### config.mk
export PLATFORM = ihp-sg13g2
export DESIGN_NAME = i2s_receiver
export DESIGN_NICKNAME = d
export VERILOG_FILES = /design/src/rtl/i2s_receiver.sv
export SDC_FILE = /design/constraint.sdc
export NUM_CORES = 1
export LEC_CHECK = 0
export CAP_MARGIN = 20
export CORE_MARGIN = 35
export CORE_UTILIZATION = 30
export DETAILED_ROUTE_END_ITERATION = 8
export DONT_BUFFER_PORTS = 1
export PLACE_DENSITY = 0.47
export SLEW_MARGIN = 20
export SYNTH_ARGS = -nofsm -noshare
export SYNTH_HDL_FRONTEND = slang
export SYNTH_SLANG_ARGS = --single-unit
### constraint.sdc
create_clock -name clk -period 2.9 [get_ports clk]
set_clock_uncertainty 0.05 [all_clocks]
set_input_delay 0.435 -clock clk [delete_from_list [all_inputs] [get_ports clk]]
set_output_delay 0.435 -clock clk [all_outputs]
set_load 0.01 [all_outputs]
### src/rtl/i2s_receiver.sv
// I2S slave receiver: synchronises the external bit clock, word select and data into clk,
// deserialises left/right slots MSB-first and presents stereo words on a valid/ready port.
module i2s_receiver #(
  parameter int SAMPLE_BITS = 24,
  parameter int SYNC_STAGES = 2
) (
  input  logic                       clk,
  input  logic                       rst,
  input  logic                       enable,
  input  logic                       i2s_sclk,
  input  logic                       i2s_lrclk,
  input  logic                       i2s_sdata,
  output logic [2*SAMPLE_BITS-1:0]   sample_data,
  output logic                       sample_valid,
  input  logic                       sample_ready,
  output logic                       overflow,
  input  logic                       overflow_clr
);

  localparam int CW = $clog2(SAMPLE_BITS + 1);

  typedef enum logic [1:0] {IDLE, ALIGN, LEFT, RIGHT} state_t;

  state_t                   state_q, state_d;
  logic [SYNC_STAGES-1:0]   sclk_sync_q, sclk_sync_d;
  logic [SYNC_STAGES-1:0]   lr_sync_q, lr_sync_d;
  logic [SYNC_STAGES-1:0]   sd_sync_q, sd_sync_d;
  logic                     sclk_prev_q, sclk_prev_d;
  logic                     ws_prev_q, ws_prev_d;
  logic [CW-1:0]            bit_cnt_q, bit_cnt_d;
  logic [SAMPLE_BITS-1:0]   left_q, left_d;
  logic [SAMPLE_BITS-1:0]   right_q, right_d;
  logic                     pending_q, pending_d;
  logic [2*SAMPLE_BITS-1:0] data_q, data_d;
  logic                     valid_q, valid_d;
  logic                     ovf_q, ovf_d;

  logic                     sclk_s, lr_s, sd_s;
  logic                     rise, change, accept, load;
  logic [SAMPLE_BITS-1:0]   cur, shifted, closed;
  logic [CW-1:0]            cnt_n, shamt;

  assign sclk_s = sclk_sync_q[SYNC_STAGES-1];
  assign lr_s   = lr_sync_q[SYNC_STAGES-1];
  assign sd_s   = sd_sync_q[SYNC_STAGES-1];

  always_comb begin
    state_d     = state_q;
    sclk_sync_d = {sclk_sync_q[SYNC_STAGES-2:0], i2s_sclk};
    lr_sync_d   = {lr_sync_q[SYNC_STAGES-2:0], i2s_lrclk};
    sd_sync_d   = {sd_sync_q[SYNC_STAGES-2:0], i2s_sdata};
    sclk_prev_d = sclk_s;
    ws_prev_d   = ws_prev_q;
    bit_cnt_d   = bit_cnt_q;
    left_d      = left_q;
    right_d     = right_q;
    pending_d   = 1'b0;
    data_d      = data_q;
    valid_d     = valid_q;
    ovf_d       = ovf_q;

    rise    = sclk_s & ~sclk_prev_q;
    change  = rise && (lr_s != ws_prev_q);
    cur     = (state_q == RIGHT) ? right_q : left_q;
    shifted = cur;
    cnt_n   = bit_cnt_q;
    if (bit_cnt_q < CW'(SAMPLE_BITS)) begin
      shifted = {cur[SAMPLE_BITS-2:0], sd_s};
      cnt_n   = bit_cnt_q + CW'(1);
    end
    // Left-justify a short slot: the shift also pushes out stale bits of the previous word
    shamt  = CW'(SAMPLE_BITS) - cnt_n;
    closed = shifted << shamt;

    if (rise) begin
      ws_prev_d = lr_s;
    end

    case (state_q)
      IDLE: begin
        if (enable) state_d = ALIGN;
      end
      ALIGN: begin
        if (change && !lr_s) begin
          bit_cnt_d = '0;
          state_d   = LEFT;
        end
      end
      LEFT, RIGHT: begin
        if (change) begin
          bit_cnt_d = '0;
          if (state_q == LEFT) begin
            left_d = closed;
            if (lr_s) state_d = RIGHT;
          end else begin
            right_d = closed;
            if (!lr_s) begin
              state_d   = LEFT;
              pending_d = 1'b1;
            end
          end
        end else if (rise) begin
          bit_cnt_d = cnt_n;
          if (state_q == LEFT) left_d = shifted;
          else                 right_d = shifted;
        end
      end
      default: state_d = IDLE;
    endcase

    accept = valid_q && sample_ready;
    load   = pending_q && (!valid_q || accept);
    if (load) begin
      data_d  = {left_q, right_q};
      valid_d = 1'b1;
    end else if (accept) begin
      valid_d = 1'b0;
    end

    if (overflow_clr)          ovf_d = 1'b0;
    if (pending_q && !load)    ovf_d = 1'b1;

    // Disabling discards any partial word and the held output; overflow is kept
    if (!enable) begin
      state_d   = IDLE;
      left_d    = '0;
      right_d   = '0;
      bit_cnt_d = '0;
      valid_d   = 1'b0;
      pending_d = 1'b0;
    end
  end

  always_ff @(posedge clk or posedge rst) begin
    if (rst) begin
      state_q     <= IDLE;
      sclk_sync_q <= '0;
      lr_sync_q   <= '0;
      sd_sync_q   <= '0;
      sclk_prev_q <= 1'b0;
      ws_prev_q   <= 1'b0;
      bit_cnt_q   <= '0;
      left_q      <= '0;
      right_q     <= '0;
      pending_q   <= 1'b0;
      data_q      <= '0;
      valid_q     <= 1'b0;
      ovf_q       <= 1'b0;
    end else begin
      state_q     <= state_d;
      sclk_sync_q <= sclk_sync_d;
      lr_sync_q   <= lr_sync_d;
      sd_sync_q   <= sd_sync_d;
      sclk_prev_q <= sclk_prev_d;
      ws_prev_q   <= ws_prev_d;
      bit_cnt_q   <= bit_cnt_d;
      left_q      <= left_d;
      right_q     <= right_d;
      pending_q   <= pending_d;
      data_q      <= data_d;
      valid_q     <= valid_d;
      ovf_q       <= ovf_d;
    end
  end

  assign sample_data  = data_q;
  assign sample_valid = valid_q;
  assign overflow     = ovf_q;

endmodule

==> out/results.md <==
| Parameter | Value | Unit |
| --- | --- | --- |
| Outcome | finished with violations | - |
| Failing checks | fanout limit | - |
| Cells taking the most area after synthesis | sg13g2_dfrbpq_1 (40%), sg13g2_mux2_1 (12%), sg13g2_mux4_1 (7.9%), sg13g2_o21ai_1 (5.5%), sg13g2_nand2_1 (4.1%) | - |
| Xor and xnor area share after synthesis | 0.00417 | - |
| Post-detailed-route via-to-cell ratio | 7.37 | - |
| # clock sinks | 114 | - |
| Total leakage power | 1970 | nW |
| TritonCTS clock tree | done | - |
| Ratio of final minimum period to clock period | 0.807 | - |
| DRC marker count from the first detailed-route iteration | 477 | - |
| Synthesis Warnings | 1 | - |
| Share of the core filled with cells in the final layout | 0.337 | - |
| Startpoint Class | flip-flop | - |
| Post-Synthesis Cell Area | 13900 | sq um |
| Post-CTS sizing | 0 | - |
| Post-layout net count | 908 | - |
| TNS Setup | 0 | ns |
| Minimum clock period | 2.34 | ns |
| Wire length on Metal2 | 17.3 | mm |
| Most common cell after layout, fill and taps aside | sg13g2_dfrbpq_1 | - |
| Worst-case headroom to the max-slew limit | 0.745 | - |
| Leading area contributor after synthesis | sg13g2_dfrbpq_1 | - |
| Final Slew Violations | 0 | - |
| Count of unique library cells instantiated by Yosys | 37 | - |
| Biggest fanout along the worst timing path | 8 | - |
| Leading cell types in the layout, fill and taps excluded | sg13g2_dfrbpq_1 (114), sg13g2_buf_1 (93), sg13g2_mux2_1 (91) | - |
| Wire length of the first global-routing pass | 54.6 | mm |
| Routed Metal3 length | 17.9 | mm |
| Largest family of logic cells by synthesized area | multiplexers | - |
| Ratio of total power to cell area | 313 | nW/um^2 |
| CTS buffer count | 49 | - |
| Post-synthesis register bit count | 114 | - |
| Proportion of synthesized area in mux cells | 0.199 | - |
| Post-detail-place hpwl | 29.2 | mm |
| Chip Height | 285 | um |
| Critical path buffers and inverters | 2 | - |
| Overall global routing resource usage | 0.0602 | - |
| Total vias in the final route | 6724 | - |
| Routed length per placed instance | 40.8 | um |
| Number of input and output port buffers inserted | 0 | - |
| Fmax | 427 | MHz |
| Final setup fails | 0 | - |
| Worst path top cell family by delay | simple AND/OR/NAND/NOR gates | - |
| Deepest clock path buffer count | 3 | - |
| Pin count of the biggest net entering global routing | 17 | - |
| Slew of the pin with the lowest slew margin | 0.639 | ns |
| Overall overflow remaining after global route | 0 | - |
| Quantity of hold-fixing buffers added after cts | 0 | - |
| Count of fill cells added during filler insertion | 2957 | - |
| Share of the yosys chip area belonging to registers | 0.401 | - |
| Biggest cell delay along the critical path | 0.35 | ns |
| Overall routed net length | 37.2 | mm |
| Die area | 81500 | sq um |
| Cell with the biggest individual delay on the critical path | sg13g2_o21ai_1 | - |
| Synthesized Nets | 840 | - |
| Cell Rows | 56 | - |
| Data required time at the worst endpoint | 3.09 | ns |
| Clock tree root buffer cell | sg13g2_buf_8 | - |
| Share of the synthesized area in compound gates (AO/OA/AOI/OAI) | 0.150 | - |
| Growth of design area from synthesis to finish | 10.3 | % |
| Worst EP arrival | 2.53 | ns |
| Starting utilization of the core area | 0.306 | - |
| Clock transition at path regs | 0.02 | ns |
| Clock latency on the worst-skew pair | 0.37 | ns |
| Worst VDD drop | 9.83 | mV |
| Core Box Area | 45500 | sq um |
| Via count of the first global-routing pass | 6887 | - |
| Max-cap viol count | 0 | - |
| Final Hold Violating Endpoints | 0 | - |
| Pins over their fanout limit | 1 | - |
| Setup crit end kind | flip-flop | - |
| Post-Syn Area per Cell | 16.7 | sq um |
| Most instantiated flip-flop cell in the synthesis netlist | sg13g2_dfrbpq_1 | - |
| Drt drc | 0 | - |
| Series of cell instances along the critical path | buf_1 -> nand3b_1 -> o21ai_1 -> nand2_2 -> buf_1 -> or2_1 -> and4_1 -> nor4_1 -> a21oi_1 | - |
| Number of cells produced by synthesis | 832 | - |
| Unrepaired setup endpoints after global routing | false | - |
| Antenna violations before repair | 0 | - |
| Most common cell type on the critical path | sg13g2_buf_1 | - |
| Top cell type's share of synthesized area | 0.401 | - |
| Final weighted congestion of routability-driven global placement | 0.524 | - |
| Crit Path Class | flip-flop to flip-flop | - |
| Ratio of cells with drive above 1 in the final layout | 0.0691 | - |
| Hold Crit Class | primary input to flip-flop | - |
| Clock H-tree levels | 5 | - |
| Post-CTS repair timing setup buffer count | 0 | - |
| Metal4 routed WL | 2.05 | mm |
| Number of top-level pins | 58 | - |
| Antenna Cells | 0 | - |
| Chip width | 285 | um |
| Number of routed nets with antenna violations | 0 | - |
| Tapcell Cnt | 0 | - |
| Pre-antenna DRT Iters | 4 | - |
| Fraction of the mapped netlist area in simple logic gates | 0.168 | - |
path summary, 6_finish.rpt:
check                             start  cells after the start               to  slack [ns]
min in group asynchronous           rst                      1  sample_data[40]        0.34
min                           i2s_sdata                      0     sd_sync_q[0]        0.05
min reg2reg                sd_sync_q[0]                      0     sd_sync_q[1]        0.14
max reg2reg                bit_cnt_q[3]                      9      right_q[15]        0.56
max                        bit_cnt_q[3]                      9      right_q[15]        0.56
max in group asynchronous           rst                      4        left_q[2]        1.72
where the power goes:
part | total (mW) | internal (mW) | switching [mW]
registers | 2.22 | 2.19 | 0.0360
logic | 0.262 | 0.0981 | 0.163
clock network | 2.32 | 1.65 | 0.670
total | 4.80 | 3.93 | 0.870
per-layer routing:
metal	vias up	global-route usage	share of wire
Metal5	-	0.000211	0.0016
Metal4	7	0.00356	0.055
Metal3	239	0.104	0.48
Metal2	3215	0.137	0.46
Metal1	3263	-	-
per-stage QoR:
stage | power [mW] | instance area, sq um | hold slack [ns] | setup slack [ns] | instances
after global routing | 4.96 | 15400 | 0.0000207 | 0.399 | 912
final | 4.80 | 15400 | 0.0472 | 0.559 | 912
after global placement | 2.50 | 13800 | 0.134 | 0.680 | 849
after detailed placement | 2.50 | 13800 | 0.134 | 0.645 | 849
after floorplan | 2.42 | 13900 | 0.134 | 0.252 | 832
after CTS | 4.84 | 15400 | 0.0196 | 0.636 | 912
cell type report:
cell class,count,area (sq um),share of cell area
multi-input cells,602,7280,0.474
flip-flops and latches,114,5580,0.364
inverters,33,180,0.0117
clock buffers,49,1500,0.0979
clock inverters,14,76.2,0.00496
repair buffers,100,738,0.0481
registers in the layout, indices dropped and copies added, names as in the netlist:
register and flops:
sample_data 48, left_q 24, right_q 24, bit_cnt_q 5, lr_sync_q 2, sclk_sync_q 2
sd_sync_q 2, state_q 2, overflow 1, pending_q 1, sample_valid 1, sclk_prev_q 1
ws_prev_q 1
cells in the mapped netlist (all sizes together), types with 18 or more instances:
master / n
dfrbpq: 114
mux2: 92
o21ai: 85
buf: 83
nand2: 81
nor2: 60
a21oi: 58
a22oi: 34
inv: 33
mux4: 29
and2: 19
nor3: 18
cells by family (layout without fill, tap and decap cells):
logic type,after synthesis,in the layout
and+or+nand+nor,269,269
xor gates and xnor gates,4,4
DFF,114,114
buffers and inverters,116,196
AOI/OAI and AO/OA,208,208
muxes,121,121
(Power assumes the default switching activity.)
